Note: the PDK is modified. The flow below ran on ASAP7 with modified .lib files, in which the cells' delays, pin capacitances and power were randomly rescaled. The results are therefore not those of the original ASAP7. The other PDK files (.lef, .gds, wire RC) are unchanged.

$ cat src/rtl/fp_operand_stage_if.sv
`default_nettype none
// ============================================================================
// Module      : fp_operand_stage_if
// Description : Bundle between the ID stage operand logic and its neighbours.
//               It carries decoded fields, the FPU pipeline destination and
//               write-enable taps, E3 and writeback data, and the operand and
//               control outputs toward the FPU.
//               master : the decode/FPU side that drives the stage.
//               slave  : fp_operand_stage itself.
// Revision    : 1.0 - initial release
// ============================================================================
interface fp_operand_stage_if;
  logic        ein;
  logic [4:0]  d_fs;
  logic [4:0]  d_ft;
  logic [4:0]  d_fd;
  logic [2:0]  d_fc;
  logic        d_wf;
  logic        d_ufs;
  logic        d_uft;
  logic        flush;
  logic [4:0]  e1n;
  logic [4:0]  e2n;
  logic [4:0]  e3n;
  logic        e1w;
  logic        e2w;
  logic        e3w;
  logic [31:0] ed;
  logic [4:0]  wn;
  logic [31:0] wd;
  logic        ww;
  logic [31:0] a;
  logic [31:0] b;
  logic [2:0]  fc;
  logic [4:0]  fd;
  logic        wf;
  logic        stall_raw;

  modport master (
    output ein, d_fs, d_ft, d_fd, d_fc, d_wf, d_ufs, d_uft, flush,
    output e1n, e2n, e3n, e1w, e2w, e3w, ed, wn, wd, ww,
    input  a, b, fc, fd, wf, stall_raw
  );

  modport slave (
    input  ein, d_fs, d_ft, d_fd, d_fc, d_wf, d_ufs, d_uft, flush,
    input  e1n, e2n, e3n, e1w, e2w, e3w, ed, wn, wd, ww,
    output a, b, fc, fd, wf, stall_raw
  );
endinterface
`default_nettype wire

$ cat src/rtl/fp_operand_stage.sv
`default_nettype none
// ============================================================================
// Module      : fp_operand_stage
// Description : FP operand stage. It holds the 32x32 FP register file and the
//               ID pipeline register. It forwards E3 and writeback results
//               into the operands and interlocks on E1/E2 producers.
// Ports       : clk  - rising-edge clock
//               clrn - asynchronous active-low reset
//               bus  - fp_operand_stage_if.slave. It carries the decode
//                      inputs, the FPU stage taps, the writeback port and the
//                      operand/control outputs.
// Revision    : 1.0 - initial release
// ============================================================================
module fp_operand_stage (
  input  logic                clk,
  input  logic                clrn,
  fp_operand_stage_if.slave   bus
);

  logic [31:0] r_rf [32];

  logic [4:0]  r_fs;
  logic [4:0]  r_ft;
  logic [4:0]  r_fd;
  logic [2:0]  r_fc;
  logic        r_wf;
  logic        r_ufs;
  logic        r_uft;

  logic        w_haz_fs;
  logic        w_haz_ft;
  logic        w_stall;
  logic [31:0] w_a;
  logic [31:0] w_b;

  // Register file. Writeback is independent of ein, because a retiring FPU
  // result must land even while the front end is frozen.
  always_ff @(posedge clk or negedge clrn) begin
    if (!clrn) begin
      for (int i = 0; i < 32; i++) begin
        r_rf[i] <= 32'h0;
      end
    end else if (bus.ww) begin
      r_rf[bus.wn] <= bus.wd;
    end
  end

  // ID register. Flush wins over both load and hold, but only on an enabled
  // edge. A RAW stall freezes the held instruction.
  always_ff @(posedge clk or negedge clrn) begin
    if (!clrn) begin
      r_fs  <= 5'd0;
      r_ft  <= 5'd0;
      r_fd  <= 5'd0;
      r_fc  <= 3'd0;
      r_wf  <= 1'b0;
      r_ufs <= 1'b0;
      r_uft <= 1'b0;
    end else if (bus.ein) begin
      if (bus.flush) begin
        r_fd  <= 5'd0;
        r_fc  <= 3'd0;
        r_wf  <= 1'b0;
        r_ufs <= 1'b0;
        r_uft <= 1'b0;
      end else if (!w_stall) begin
        r_fs  <= bus.d_fs;
        r_ft  <= bus.d_ft;
        r_fd  <= bus.d_fd;
        r_fc  <= bus.d_fc;
        r_wf  <= bus.d_wf;
        r_ufs <= bus.d_ufs;
        r_uft <= bus.d_uft;
      end
    end
  end

  // E1/E2 producers cannot be forwarded yet, so any used source that matches
  // them interlocks. Register 0 is not special-cased.
  always_comb begin
    w_haz_fs = r_ufs & ((bus.e1w & (bus.e1n == r_fs)) |
                        (bus.e2w & (bus.e2n == r_fs)));
    w_haz_ft = r_uft & ((bus.e1w & (bus.e1n == r_ft)) |
                        (bus.e2w & (bus.e2n == r_ft)));
    w_stall  = w_haz_fs | w_haz_ft;
  end

  // Operand forwarding: E3 is younger than W, so E3 takes priority.
  always_comb begin
    if (bus.e3w && (bus.e3n == r_fs))      w_a = bus.ed;
    else if (bus.ww && (bus.wn == r_fs))   w_a = bus.wd;
    else                                   w_a = r_rf[r_fs];

    if (bus.e3w && (bus.e3n == r_ft))      w_b = bus.ed;
    else if (bus.ww && (bus.wn == r_ft))   w_b = bus.wd;
    else                                   w_b = r_rf[r_ft];
  end

  // Operands are gated by reset. Without the gate, forwarding inputs could
  // leak onto a/b while clrn is low.
  assign bus.a         = clrn ? w_a : 32'h0;
  assign bus.b         = clrn ? w_b : 32'h0;
  assign bus.fc        = r_fc;
  assign bus.fd        = r_fd;
  assign bus.wf        = r_wf & ~w_stall;
  assign bus.stall_raw = w_stall;

endmodule
`default_nettype wire

$ cat src/flat_wrapper.sv
// flat-port wrapper written by rule: the top's interface ports become plain ports
module fp_operand_stage_flat 
  (clk, clrn, bus_ein, bus_d_fs, bus_d_ft, bus_d_fd, bus_d_fc, bus_d_wf, bus_d_ufs, bus_d_uft, bus_flush, bus_e1n, bus_e2n, bus_e3n, bus_e1w, bus_e2w, bus_e3w, bus_ed, bus_wn, bus_wd, bus_ww, bus_a, bus_b, bus_fc, bus_fd, bus_wf, bus_stall_raw);
  fp_operand_stage_if bus_i ();
  input  logic clk;
  input  logic clrn;
  input wire logic [$bits(bus_i.ein)-1:0] bus_ein;
  input wire logic [$bits(bus_i.d_fs)-1:0] bus_d_fs;
  input wire logic [$bits(bus_i.d_ft)-1:0] bus_d_ft;
  input wire logic [$bits(bus_i.d_fd)-1:0] bus_d_fd;
  input wire logic [$bits(bus_i.d_fc)-1:0] bus_d_fc;
  input wire logic [$bits(bus_i.d_wf)-1:0] bus_d_wf;
  input wire logic [$bits(bus_i.d_ufs)-1:0] bus_d_ufs;
  input wire logic [$bits(bus_i.d_uft)-1:0] bus_d_uft;
  input wire logic [$bits(bus_i.flush)-1:0] bus_flush;
  input wire logic [$bits(bus_i.e1n)-1:0] bus_e1n;
  input wire logic [$bits(bus_i.e2n)-1:0] bus_e2n;
  input wire logic [$bits(bus_i.e3n)-1:0] bus_e3n;
  input wire logic [$bits(bus_i.e1w)-1:0] bus_e1w;
  input wire logic [$bits(bus_i.e2w)-1:0] bus_e2w;
  input wire logic [$bits(bus_i.e3w)-1:0] bus_e3w;
  input wire logic [$bits(bus_i.ed)-1:0] bus_ed;
  input wire logic [$bits(bus_i.wn)-1:0] bus_wn;
  input wire logic [$bits(bus_i.wd)-1:0] bus_wd;
  input wire logic [$bits(bus_i.ww)-1:0] bus_ww;
  output wire logic [$bits(bus_i.a)-1:0] bus_a;
  output wire logic [$bits(bus_i.b)-1:0] bus_b;
  output wire logic [$bits(bus_i.fc)-1:0] bus_fc;
  output wire logic [$bits(bus_i.fd)-1:0] bus_fd;
  output wire logic [$bits(bus_i.wf)-1:0] bus_wf;
  output wire logic [$bits(bus_i.stall_raw)-1:0] bus_stall_raw;
  assign bus_i.ein = bus_ein;
  assign bus_i.d_fs = bus_d_fs;
  assign bus_i.d_ft = bus_d_ft;
  assign bus_i.d_fd = bus_d_fd;
  assign bus_i.d_fc = bus_d_fc;
  assign bus_i.d_wf = bus_d_wf;
  assign bus_i.d_ufs = bus_d_ufs;
  assign bus_i.d_uft = bus_d_uft;
  assign bus_i.flush = bus_flush;
  assign bus_i.e1n = bus_e1n;
  assign bus_i.e2n = bus_e2n;
  assign bus_i.e3n = bus_e3n;
  assign bus_i.e1w = bus_e1w;
  assign bus_i.e2w = bus_e2w;
  assign bus_i.e3w = bus_e3w;
  assign bus_i.ed = bus_ed;
  assign bus_i.wn = bus_wn;
  assign bus_i.wd = bus_wd;
  assign bus_i.ww = bus_ww;
  assign bus_a = bus_i.a;
  assign bus_b = bus_i.b;
  assign bus_fc = bus_i.fc;
  assign bus_fd = bus_i.fd;
  assign bus_wf = bus_i.wf;
  assign bus_stall_raw = bus_i.stall_raw;
  fp_operand_stage u_core (.clk(clk), .clrn(clrn), .bus(bus_i));
endmodule
$ cat config.mk
export PLATFORM = asap7
export DESIGN_NAME = fp_operand_stage_flat
export DESIGN_NICKNAME = d
export VERILOG_FILES = /design/src/rtl/fp_operand_stage_if.sv /design/src/rtl/fp_operand_stage.sv /design/src/flat_wrapper.sv
export SDC_FILE = /design/constraint.sdc
export NUM_CORES = 2
export LEC_CHECK = 0
export BC_NLDM_LIB_FILES = /design/modified/asap7sc7p5t_AO_RVT_FF_nldm_211120.lib /design/modified/asap7sc7p5t_INVBUF_RVT_FF_nldm_220122.lib /design/modified/asap7sc7p5t_OA_RVT_FF_nldm_211120.lib /design/modified/asap7sc7p5t_SIMPLE_RVT_FF_nldm_211120.lib /design/modified/asap7sc7p5t_SEQ_RVT_FF_nldm_220123.lib
export BUFFER_PORTS_ARGS = -buffer_cell BUFx2_ASAP7_75t_R
export CAP_MARGIN = 40
export CELL_PAD_IN_SITES_DETAIL_PLACEMENT = 2
export CELL_PAD_IN_SITES_GLOBAL_PLACEMENT = 2
export CORE_MARGIN = 2
export CORE_UTILIZATION = 44
export CORNER = BC
export CTS_BUF_LIST = BUFx2_ASAP7_75t_R BUFx4_ASAP7_75t_R BUFx8_ASAP7_75t_R
export DETAILED_ROUTE_END_ITERATION = 16
export PLACE_DENSITY_LB_ADDON = 0.1
export SETUP_SLACK_MARGIN = 40.0
export SYNTH_ARGS = -nofsm -noshare
export SYNTH_HDL_FRONTEND = slang
export SYNTH_SLANG_ARGS = --single-unit
$ cat constraint.sdc
# times in ps, capacitances in fF
create_clock -name clk -period 418 [get_ports clk]
set_input_delay 20.9 -clock clk [delete_from_list [all_inputs] [get_ports clk]]
set_output_delay 20.9 -clock clk [all_outputs]
set_load 10 [all_outputs]
$ cat asap7_excerpts/config.mk
# From asap7/config.mk (excerpt)
# The design's config.mk overrides what is set with ?=.
export DONT_USE_CELLS          = *x1p*_ASAP7* *xp*_ASAP7*
export DONT_USE_CELLS          += SDF* ICG*
export MIN_ROUTING_LAYER       ?= M2
export MIN_CLK_ROUTING_LAYER   ?= M4
export MAX_ROUTING_LAYER       ?= M7
$ cat asap7_excerpts/tech.lef
# From asap7/lef/asap7_tech_1x_201209.lef (excerpt)
LAYER M2
  TYPE ROUTING ;
  DIRECTION HORIZONTAL ;
  WIDTH 0.018 ;
  PITCH 0.045 0.036 ;
END M2
LAYER M3
  TYPE ROUTING ;
  DIRECTION VERTICAL ;
  PITCH 0.036 ;
  WIDTH 0.018 ;
END M3
LAYER M4
  TYPE ROUTING ;
  DIRECTION HORIZONTAL ;
  PITCH 0.048 ;
  WIDTH 0.024 ;
END M4
LAYER M5
  TYPE ROUTING ;
  DIRECTION VERTICAL ;
  PITCH 0.048 ;
  WIDTH 0.024 ;
END M5
LAYER M6
  TYPE ROUTING ;
  DIRECTION HORIZONTAL ;
  PITCH 0.064 ;
  WIDTH 0.032 ;
END M6
LAYER M7
  TYPE ROUTING ;
  DIRECTION VERTICAL ;
  PITCH 0.064 ;
  WIDTH 0.032 ;
  TYPE ROUTING ;
  DIRECTION VERTICAL ;
END M7
# From asap7/lef/asap7sc7p5t_28_R_1x_220121a.lef (excerpt)
SITE asap7sc7p5t
  CLASS CORE ;
  SIZE 0.054 BY 0.270 ;
END asap7sc7p5t
$ cat asap7_excerpts/setRC.tcl
# From asap7/setRC.tcl (excerpt)
# Resistance in kohm and capacitance in fF, per um of wire. Final timing uses extracted values instead.
set_layer_rc -layer M2 -resistance 4.62311E-02 -capacitance 1.84542E-01
set_layer_rc -layer M3 -resistance 3.63251E-02 -capacitance 1.53955E-01
set_layer_rc -layer M4 -resistance 2.03083E-02 -capacitance 1.89434E-01
set_layer_rc -layer M5 -resistance 1.93005E-02 -capacitance 1.71593E-01
set_layer_rc -layer M6 -resistance 1.18619E-02 -capacitance 1.76146E-01
set_layer_rc -layer M7 -resistance 1.25311E-02 -capacitance 1.47030E-01
set_wire_rc -signal -resistance 3.23151E-02 -capacitance 1.73323E-01
set_wire_rc -clock -resistance 5.13971E-02 -capacitance 1.44549E-01
$ cat asap7_excerpts/modified/cells.lib
/* modified .lib (not the original values) */
/* Excerpt of the modified library that the flow read. Cells: for some kinds of gate, the type with
   the most instances after synthesis. It also covers part of the worst setup path after layout.
   Some of that path's arcs have their delay table, with only the index points near the path's slews
   and loads. Of an arc's conditions, only those that set its delay on the path are kept. Further
   tables are examples, with their first few index points only. All files have the units and
   conditions of the first. Other cells, attributes and tables are omitted. */
/* /design/modified/asap7sc7p5t_AO_RVT_FF_nldm_211120.lib (modified) */
library (asap7sc7p5t_AO_RVT_FF_nldm_211120) {
  delay_model : table_lookup;
  capacitive_load_unit (1,ff);
  leakage_power_unit : "1pW";
  time_unit : "1ps";
  voltage_unit : "1V";
  input_threshold_pct_fall : 50;
  input_threshold_pct_rise : 50;
  nom_voltage : 0.77;
  output_threshold_pct_fall : 50;
  output_threshold_pct_rise : 50;
  slew_lower_threshold_pct_fall : 10;
  slew_lower_threshold_pct_rise : 10;
  slew_upper_threshold_pct_fall : 90;
  slew_upper_threshold_pct_rise : 90;
  lu_table_template (delay_template_7x7_x1) {
    variable_1 : input_net_transition;
    variable_2 : total_output_net_capacitance;
  }
  power_lut_template (power_template_7x7_x1) {
    variable_1 : input_transition_time;
    variable_2 : total_output_net_capacitance;
  }
  cell (AO21x1_ASAP7_75t_R) {
    area : 0.08748;
    leakage_power () {
      value : 41.8277;
    }
    pin (Y) {
      direction : output;
      function : "(A1 * A2) + (B)";
      internal_power () {
        related_pin : "B";
        when : "(!A1 * !A2)";
        rise_power (power_template_7x7_x1) {
          index_1 ("5, 10, 20");
          index_2 ("0.72, 1.44");
          values ( \
            "0.0859485, 0.0899919", \
            "0.0818216, 0.0851488", \
            "0.0794052, 0.0824212" \
          );
        }
      }
    }
    pin (A1) {
      direction : input;
      capacitance : 0.675809;
    }
    pin (A2) {
      direction : input;
      capacitance : 0.691249;
    }
    pin (B) {
      direction : input;
      capacitance : 0.691565;
    }
  }
  cell (AO21x2_ASAP7_75t_R) {
    area : 0.10206;
    pin (Y) {
      direction : output;
      function : "(A1 * A2) + (B)";
      timing () {
        related_pin : "A1";
        timing_sense : positive_unate;
        timing_type : combinational;
        cell_fall (delay_template_7x7_x1) {
          index_1 ("20, 40");
          index_2 ("1.44, 2.88");
          values ( \
            "42.3404, 47.0323", \
            "52.2979, 57.1822" \
          );
        }
      }
    }
    pin (A1) {
      direction : input;
      capacitance : 0.675402;
    }
    pin (A2) {
      direction : input;
      capacitance : 0.692758;
    }
    pin (B) {
      direction : input;
      capacitance : 0.693034;
    }
  }
}
/* /design/modified/asap7sc7p5t_INVBUF_RVT_FF_nldm_220122.lib (modified) */
library (asap7sc7p5t_INVBUF_RVT_FF_nldm_211120) {
  lu_table_template (delay_template_7x7_x1) {
    variable_1 : input_net_transition;
    variable_2 : total_output_net_capacitance;
  }
  cell (BUFx12f_ASAP7_75t_R) {
    area : 0.26244;
    pin (Y) {
      direction : output;
      function : "A";
      timing () {
        related_pin : "A";
        timing_sense : positive_unate;
        timing_type : combinational;
        cell_fall (delay_template_7x7_x1) {
          index_1 ("5, 10");
          index_2 ("11.52, 23.04, 46.08, 92.16");
          values ( \
            "19.0385, 23.0024, 30.0938, 43.3942", \
            "21.2201, 25.214, 32.2591, 45.6149" \
          );
        }
      }
    }
    pin (A) {
      direction : input;
      capacitance : 2.49768;
    }
  }
  cell (BUFx2_ASAP7_75t_R) {
    area : 0.0729;
    leakage_power () {
      value : 53.0569;
    }
    pin (Y) {
      direction : output;
      function : "A";
    }
    pin (A) {
      direction : input;
      capacitance : 0.55396;
    }
  }
  cell (INVx1_ASAP7_75t_R) {
    area : 0.04374;
    leakage_power () {
      value : 23.1575;
    }
    pin (Y) {
      direction : output;
      function : "!A";
      timing () {
        related_pin : "A";
        timing_sense : negative_unate;
        timing_type : combinational;
        cell_rise (delay_template_7x7_x1) {
          index_1 ("5, 10");
          index_2 ("0.72, 1.44");
          values ( \
            "5.97175, 8.24243", \
            "7.67116, 10.176" \
          );
        }
      }
    }
    pin (A) {
      direction : input;
      capacitance : 0.895668;
    }
  }
}
/* /design/modified/asap7sc7p5t_OA_RVT_FF_nldm_211120.lib (modified) */
library (asap7sc7p5t_OA_RVT_FF_nldm_211120) {
  lu_table_template (delay_template_7x7_x1) {
    variable_1 : input_net_transition;
    variable_2 : total_output_net_capacitance;
  }
  cell (OA211x2_ASAP7_75t_R) {
    area : 0.11664;
    leakage_power () {
      value : 60.4285;
    }
    pin (Y) {
      direction : output;
      function : "(A1 * B * C) + (A2 * B * C)";
      timing () {
        related_pin : "C";
        timing_sense : positive_unate;
        timing_type : combinational;
        when : "(A1 * A2 * B)";
        cell_fall (delay_template_7x7_x1) {
          index_1 ("40, 80, 160");
          index_2 ("1.44, 2.88");
          values ( \
            "53.1026, 57.08", \
            "69.5028, 73.7347", \
            "93.3112, 97.9669" \
          );
        }
      }
    }
    pin (A1) {
      direction : input;
      capacitance : 0.687281;
    }
    pin (A2) {
      direction : input;
      capacitance : 0.724432;
    }
    pin (B) {
      direction : input;
      capacitance : 0.555012;
    }
    pin (C) {
      direction : input;
      capacitance : 0.568021;
    }
  }
}
/* /design/modified/asap7sc7p5t_SIMPLE_RVT_FF_nldm_211120.lib (modified) */
library (asap7sc7p5t_SIMPLE_RVT_FF_nldm_250407) {
  lu_table_template (delay_template_7x7) {
    variable_1 : input_net_transition;
    variable_2 : total_output_net_capacitance;
  }
  power_lut_template (power_template_7x7) {
    variable_1 : input_transition_time;
    variable_2 : total_output_net_capacitance;
  }
  cell (AND4x1_ASAP7_75t_R) {
    area : 0.10206;
    cell_leakage_power : 41.3773;
    leakage_power () {
      value : 41.3773;
    }
    pin (Y) {
      direction : output;
      function : "(A * B * C * D)";
    }
    pin (A) {
      direction : input;
      capacitance : 0.697045;
    }
    pin (B) {
      direction : input;
      capacitance : 0.650691;
    }
    pin (C) {
      direction : input;
      capacitance : 0.648838;
    }
    pin (D) {
      direction : input;
      capacitance : 0.667859;
    }
  }
  cell (AND4x2_ASAP7_75t_R) {
    area : 0.11664;
    pin (Y) {
      direction : output;
      function : "(A * B * C * D)";
      timing () {
        related_pin : "A";
        timing_sense : positive_unate;
        timing_type : combinational;
        cell_fall (delay_template_7x7) {
          index_1 ("20, 40, 80");
          index_2 ("2.88, 5.76");
          values ( \
            "34.6113, 41.3785", \
            "42.3577, 49.3337", \
            "52.5485, 59.8595" \
          );
        }
      }
    }
    pin (A) {
      direction : input;
      capacitance : 0.696259;
    }
    pin (B) {
      direction : input;
      capacitance : 0.650461;
    }
    pin (C) {
      direction : input;
      capacitance : 0.648049;
    }
    pin (D) {
      direction : input;
      capacitance : 0.666844;
    }
  }
  cell (NAND2x1_ASAP7_75t_R) {
    area : 0.08748;
    cell_leakage_power : 34.3207;
    leakage_power () {
      value : 34.3207;
    }
    pin (Y) {
      direction : output;
      function : "(!A) + (!B)";
      timing () {
        related_pin : "A";
        timing_sense : negative_unate;
        timing_type : combinational;
        cell_rise (delay_template_7x7) {
          index_1 ("5, 10, 20");
          index_2 ("0.72, 1.44");
          values ( \
            "12.7181, 16.0018", \
            "15.4061, 18.7094", \
            "20.1627, 24.0931" \
          );
        }
      }
    }
    pin (A) {
      direction : input;
      capacitance : 1.33794;
    }
    pin (B) {
      direction : input;
      capacitance : 1.33988;
    }
  }
  cell (NOR2x1_ASAP7_75t_R) {
    area : 0.08748;
    cell_leakage_power : 26.1476;
    leakage_power () {
      value : 26.1476;
    }
    pin (Y) {
      direction : output;
      function : "(!A * !B)";
      timing () {
        related_pin : "A";
        timing_sense : negative_unate;
        timing_type : combinational;
        cell_rise (delay_template_7x7) {
          index_1 ("5, 10, 20");
          index_2 ("0.72, 1.44, 2.88");
          values ( \
            "9.67885, 12.3736, 17.6442", \
            "11.4174, 14.1981, 19.4951", \
            "13.6572, 16.9726, 22.8584" \
          );
        }
      }
      internal_power () {
        related_pin : "B";
        rise_power (power_template_7x7) {
          index_1 ("5, 10, 20");
          index_2 ("0.72, 1.44");
          values ( \
            "0.384633, 0.393522", \
            "0.37475, 0.382122", \
            "0.373004, 0.376744" \
          );
        }
      }
    }
    pin (A) {
      direction : input;
      capacitance : 1.18749;
    }
    pin (B) {
      direction : input;
      capacitance : 1.20357;
    }
  }
  cell (OR4x1_ASAP7_75t_R) {
    area : 0.10206;
    cell_leakage_power : 47.1202;
    leakage_power () {
      value : 47.1202;
    }
    pin (Y) {
      direction : output;
      function : "(A) + (B) + (C) + (D)";
      timing () {
        related_pin : "C";
        timing_sense : positive_unate;
        timing_type : combinational;
        cell_fall (delay_template_7x7) {
          index_1 ("5, 10, 20");
          index_2 ("0.72, 1.44, 2.88");
          values ( \
            "46.2704, 51.6028, 60.3059", \
            "47.9231, 53.231, 61.9439", \
            "51.1921, 56.4933, 65.2068" \
          );
        }
      }
    }
    pin (A) {
      direction : input;
      capacitance : 0.610945;
    }
    pin (B) {
      direction : input;
      capacitance : 0.57069;
    }
    pin (C) {
      direction : input;
      capacitance : 0.569471;
    }
    pin (D) {
      direction : input;
      capacitance : 0.586312;
    }
  }
  cell (TIEHIx1_ASAP7_75t_R) {
    area : 0.04374;
    cell_leakage_power : 0.458368;
    leakage_power () {
      value : 0.458368;
    }
    pin (H) {
      direction : output;
      function : "1";
    }
  }
  cell (XOR2x2_ASAP7_75t_R) {
    area : 0.16038;
    cell_leakage_power : 93.0548;
    leakage_power () {
      value : 93.0548;
    }
    pin (Y) {
      direction : output;
      function : "(A * !B) + (!A * B)";
      timing () {
        related_pin : "A";
        timing_sense : non_unate;
        timing_type : combinational;
        cell_rise (delay_template_7x7) {
          index_1 ("5, 10, 20");
          index_2 ("1.44, 2.88, 5.76");
          values ( \
            "26.9915, 30.0124, 35.1547", \
            "28.7061, 31.7317, 36.873", \
            "31.6879, 34.7161, 39.8606" \
          );
        }
      }
    }
    pin (A) {
      direction : input;
      capacitance : 0.906202;
    }
    pin (B) {
      direction : input;
      capacitance : 0.984383;
    }
  }
}
/* /design/modified/asap7sc7p5t_SEQ_RVT_FF_nldm_220123.lib (modified) */
library (asap7sc7p5t_SEQ_RVT_FF_nldm_220123) {
  lu_table_template (delay_template_7x7) {
    variable_1 : input_net_transition;
    variable_2 : total_output_net_capacitance;
  }
  power_lut_template (passive_power_template_7x1) {
    variable_1 : input_transition_time;
  }
  cell (DFFASRHQNx1_ASAP7_75t_R) {
    area : 0.37908;
    leakage_power () {
      value : 108.682;
    }
    pin (QN) {
      direction : output;
      function : "IQN";
      timing () {
        related_pin : "CLK";
        timing_sense : non_unate;
        timing_type : rising_edge;
        cell_fall (delay_template_7x7) {
          index_1 ("10, 20");
          index_2 ("1.44, 2.88");
          values ( \
            "83.1162, 95.6231", \
            "88.6523, 101.176" \
          );
        }
      }
    }
    pin (CLK) {
      direction : input;
      capacitance : 0.669192;
      internal_power () {
        when : "(!D * !RESETN * !SETN * !QN)";
        rise_power (passive_power_template_7x1) {
          index_1 ("5, 10, 20");
          values ( \
            "0.2676, 0.263728, 0.259978" \
          );
        }
      }
    }
    pin (D) {
      direction : input;
      capacitance : 0.829161;
    }
    pin (RESETN) {
      direction : input;
      capacitance : 1.06787;
    }
    pin (SETN) {
      direction : input;
      capacitance : 1.54873;
    }
    ff (IQN,IQNN) {
      clear : "!SETN";
      clocked_on : "CLK";
      next_state : "!D";
      preset : "!RESETN";
    }
  }
}
(results with the modified .lib)
# Word-level counts from Yosys, hierarchy flattened
# Index checks and enable logic that the tools add are counted.
# word_totals
in_bits	113
elab_cells	99
ff_bits	1045
out_inout_bits	74
# op_classes
order_cmp	4
muxes	25
n_reduce_logical	7
n_bitwise	15
eq_ne	9
# ops
operator	count
bitwise mux 1024 bit	1
2-to-1 mux 32 bit	11
binary-select mux 32 bit (select 5 bit)	2
demux 32 bit (select 5 bit)	1
== test 5 bit	8
greater-or-equal comparator 6 bit (second input constant)	3
NOT 5 -> 6 bit	3
2-to-1 mux 5 bit	2
AND 1 bit	7
< comparator 6 x 1 -> 1 bit (second input constant)	1
2-to-1 mux 1 bit	6
2-to-1 mux 3 bit	2
logical AND 1 bit	5
bitwise OR 1 bit	3
AND reduction 3 bit	1
inequality test 2 bit (second input constant)	1
NOT 1 bit	2
AND reduction 2 bit	1

# Logic depth before layout (Yosys ltp)
# logic_depth
depth_word	7
depth_mapped	10
mapped_depth_nobuf	6

# Worst setup path before layout
# Ideal clock, no wire load.
# synth_path
path_kind	reg2out
from	register u_core.r_fs[0]
to	output bus_a[13]
setup_slack_ps	-19.7
path_buffers	4
t_required_ps	397.1
path_stages_with_launch	10
t_arrival_ps	416.8
cell_sequence	DFFASRHQNx1 -> BUFx6f -> AND2x2 -> BUFx3 -> BUFx2 -> BUFx2 -> OA211x2 -> OR4x1 -> AND4x1 -> AO21x1
# synth_between
elab_chain_cells	7
elab_cells_between_ends	11
cone_classes	eq/ne: 2; mux: 6; bitwise: 1; reduce/logical: 2
# synth_lines
element	line	rtl
start: declaration	fp_operand_stage.sv:22	logic [4:0] r_fs;
start signal: assignment	fp_operand_stage.sv:67	r_fs <= bus.d_fs;
NOT 5 -> 6 bit (not written as such)	fp_operand_stage.sv:92	else w_a = r_rf[r_fs];
binary-select mux 32 bit (select 5 bit)	fp_operand_stage.sv:92	
2-to-1 mux 32 bit (not written as such) (2 in series)	fp_operand_stage.sv:92	
2-to-1 mux 32 bit	fp_operand_stage.sv:91	else if (bus.ww && (bus.wn == r_fs)) w_a = bus.wd;
2-to-1 mux 32 bit *	fp_operand_stage.sv:90	if (bus.e3w && (bus.e3n == r_fs)) w_a = bus.ed;
2-to-1 mux 32 bit *	fp_operand_stage.sv:101	assign bus.a = clrn ? w_a : 32'h0;
end: declaration	flat_wrapper.sv:26	output wire logic [$bits(bus_i.a)-1:0] bus_a;
# Every way passes the cells marked *; elsewhere a longest branch is shown, timed or not. The select of a mux whose other input is x is not followed.

# Worst setup path in the final report
# layout_path
from	register u_core.r_fs[0]
to	output bus_a[28]
# The elaborated chain is that of the path after synthesis.

# Cells and area after synthesis, for the excerpt's cell types
# synth_cell_usage
cell_type	count	total_area_um2
AO21x1	1510	132.095
NOR2x1	1249	109.263
DFFASRHQNx1	1045	396.139
NAND2x1	825	72.171
OA211x2	766	89.346
BUFx2	636	46.364
INVx1	541	23.663
OR4x1	251	25.617
AND4x1	74	7.552
XOR2x2	28	4.491
AO21x2	17	1.735
BUFx12f	1	0.262
TIEHIx1	1	0.044
other types (15)	362	38.972
all cells	7306	947.715

# Cell delays on the worst setup path of the routed design
# Loads are pin plus wire capacitance. Wire resistance can move a delay away from a plain table lookup.
# layout_launch
path_kind	reg2out
launch_clk_at_ps	119.9
# layout_arcs
cell_type	arc	edge_in_out	input_wire_delay_ps	input_transition_ps	fanout	load_cap_fF	cell_delay_ps
DFFASRHQNx1	CLK->QN	rise->fall	0.0	17.0	1	1.89	90.8
BUFx3	A->Y	fall->fall	0.3	43.6	4	5.55	35.5
AND2x6	A->Y	fall->fall	1.0	19.5	5	9.09	44.3
BUFx6f	A->Y	fall->fall	2.6	25.4	1	2.71	23.8
BUFx12f	A->Y	fall->fall	0.3	8.6	24	27.90	20.2
OA211x2	C->Y	fall->fall	15.8	54.3	1	0.90	57.4
AO21x1	B->Y	fall->fall	0.1	14.3	1	0.75	32.8
OR4x1	C->Y	fall->fall	0.1	16.9	1	2.56	62.0
AND4x2	A->Y	fall->fall	0.8	37.3	1	3.38	42.1
AO21x2	A1->Y	fall->fall	1.1	22.9	1	1.40	43.6
BUFx6f	A->Y	fall->fall	0.1	16.4	1	10.55	25.3
# layout_path_end
t_arrival_ps	621.4
t_required_ps	397.1
setup_slack_ps	-224.3

(results with the modified .lib)
==> flow_summary.yaml <==
cells_and_area:
  regArea_um2: 396
  diodes: 0
  drive_gt1_frac: 0.280
  fin_cells: 9522
  final_common_cell: "AO21x1"
  layout_common_cells: "1463 x AO21x1, 1228 x NOR2x1, 1045 x DFFASRHQNx1, 1045 x TIEHIx1, 808 x NAND2x1"
  final_util: 0.530
  area_growth_pct: 19.6
  fillers: 14591
  layout.nets: 9104
  multi_input_area_um2: 474
timing:
  tightestPinTransition_ps: 290
  slew_headroom: 0.0948
  setup_viol: 87
  slew_viol_final: 0
  period_share: 1.54
  fin_tns_setup_ps: -15256
  final_hold_viol_count: 0
  finalCriticalPeriod_ps: 642
  fin_skew_ps: 6.24
  rsz0062_at_grt: "true"
  worst_slack_ps: -224
  max_freq_mhz: 1560
die:
  fp.dieW_um: 50.4
  die_h_um: 50.4
  core_area_um2: 2140
  io_pins: 187
  dieArea_um2: 2540
  num_rows: 171
  start_util: 0.443
synthesis:
  synthTopCellsByArea: "DFFASRHQNx1 42%, AO21x1 14%, NOR2x1 12%, OA211x2 9.4%, NAND2x1 7.6%"
  yosys.area.top_type_share: 0.418
  yosys_warnings: 1
  syn-mean-instance-area_um2: 0.130
  ys_seq_elements: 1045
  yosys.area.top_type: "DFFASRHQNx1"
  syn-cell-area_um2: 948
  syn_inst: 7306
  ys_seq_area_frac: 0.418
  synth_cell_type_count: 28
cts:
  clk_latency_ps: 121
  clock-sinks: 1045
  cts_buffer_depth: 3
  clk_pin_slew_ps: 18
  cts.htree.levels: 4
  numCtsBuffers: 154
  root_buffer: "BUFx8"
  cts_tree: "built"
placement:
  post-dp-hpwl_um: 22600
  io_buffers: 186
  post-place-cells: 8878
  gp_congestion: 0.594
  dp_slack_ps: -96.7
critical_path:
  path_class: "reg -> out"
  cp_data_required_time_ps: 397
  cp-start-kind: "register"
  cp-end-kind: "output port"
  r2r_cells: 11
  crit_chain: "BUFx3 > AND2x6 > BUFx6f > BUFx12f > OA211x2 > AO21x1 > OR4x1 > AND4x2 > AO21x2 > BUFx6f"
  crit_top_cell: "BUFx6f"
  crit_fanout: 24
  cp_slowest_cell: "DFFASRHQNx1"
  cpPeakStageDelay_ps: 91
  cp.arrival_ps: 621
routing:
  vias_per_cell: 8.66
  vias: 82445
  ant_nets: 0
  drc: 0
  wire_per_inst_um: 3.79
  drt_wl_total_um: 36100
  dr.pass1.iters: 6
  first_iter_violations: 2436
job:
  cap_viol_max_count: 0
outcome:
  status: "finished, violations left"
  violations: "negative setup slack"
global_route:
  grt.overflow.total: 0
  grt_use_total: 0.160
  grt_pass1_vias: 73204
  grt_pass1_wl_um: 49200
  grt_max_degree: 73
pwr:
  ir_drop_mv: 3.76
  powerDensity_nw_per_um2: 12600
  finalPower_mw: 14.2
  leakagePower_nw: 361
min_path:
  hp-class: "in -> reg"
  hold_depth: 4
==> sequential cells by signal, summed over array words and instances (netlist names) <==
register       count
u_core.r_fs        5
u_core.r_uft       1
u_core.bus.fc      3
u_core.r_wf        1
u_core.bus.fd      5
u_core.r_ufs       1
u_core.r_rf     1024
u_core.r_ft        5
==> cell families (layout without fill, tap and decap cells) <==
kind of cell    count (synthesis)  after routing  share of synthesized area
compound gates               2445           2445                      0.254
xor+xnor                       35             35                    0.00594
buf+inv                      1297           2038                     0.0878
flops                        1045           1045                      0.418
other cells                     1           1045                  0.0000462
simple gates                 2483           2486                      0.234
==> worst paths after layout <==
path,endpoint,slack (ps),startpoint
setup / recovery,bus_a[28],-224,u_core.r_fs[0]
hold reg to reg,u_core.bus.fc[1],94,u_core.bus.fc[1]
min in group asynchronous,u_core.r_rf[465],17,clrn
setup reg to reg,u_core.r_ft[2],-87,u_core.r_ft[1]
max in group asynchronous,u_core.r_rf[796],169,clrn
hold / removal,u_core.r_rf[4],12,bus_wd[4]
==> final cells by class <==
type | instances | share of cell area
multi-input combinational | 4966 | 0.418
sequential | 1045 | 0.350
timing repair buffer | 1238 | 0.128
tie | 1045 | 0.0403
clock buffer | 206 | 0.0288
inverter | 541 | 0.0209
tap | 428 | 0.0110
clock inverter | 53 | 0.00278
==> synth_stat cells (all sizes together) <==
| cell type | n |
|---|---|
| AO21 | 1527 |
| NOR2 | 1249 |
| DFFASRHQN | 1045 |
| NAND2 | 825 |
| OA211 | 766 |
| BUF | 756 |
| INV | 541 |
| OR4 | 251 |
| AO32 | 75 |
| AND4 | 74 |
| OA21 | 53 |
| XOR2 | 28 |
| OR2 | 25 |
| AND2 | 22 |
| OR3 | 22 |
| AO22 | 13 |
| AND3 | 12 |
| AO221 | 7 |
| XNOR2 | 7 |
| OAI21 | 4 |
| NOR3 | 3 |
| TIEHI | 1 |
==> routing by layer <==
| layer | up-vias | GRT usage | wire (um) |
|---|---|---|---|
| M4 | 687 | 0.0408 | 4660 |
| M2 | 48360 | 0.367 | 12200 |
| M5 | 10 | 0.0289 | 1010 |
| M3 | 6267 | 0.343 | 18200 |
| M6 | 0 | 0 | 16 |
| M1 | 27121 | - | - |
| M7 | - | 0 | 0 |
==> what timing repair did <==
item	in CTS	in global routing
gates cloned	29	27
pin swaps	80	143
endpoints found under the hold margin	1462	0
hold buffers	198	0
endpoints found under the setup margin	87	87
gates resized for setup	370	146
setup buffers	47	83
==> per-stage QoR <==
| step | hold slack [ps] | area (um2) |
|---|---|---|
| after floorplan | -12.6 | 997 |
| after global placement | 15.2 | 1040 |
| after detailed placement | 15.4 | 1040 |
| after CTS | 0.559 | 1110 |
| after global routing | 8.58 | 1130 |
| final | 12.3 | 1130 |
==> power by group <==
part	switching (mW)	internal (mW)	leakage (nW)
combinational	3.46	2.45	271
clock	1.81	1.65	18.3
sequential	1.12	3.74	72.1
total	6.39	7.84	361
==> critical path: cells and delay by family, from the launching register on <==
family | cells | cell delay (ps)
DFF | 1 | 91
AOI/OAI and AO/OA | 3 | 134
buffers and inverters | 4 | 105
and+or+nand+nor | 3 | 148
(Power assumes the default switching activity.)
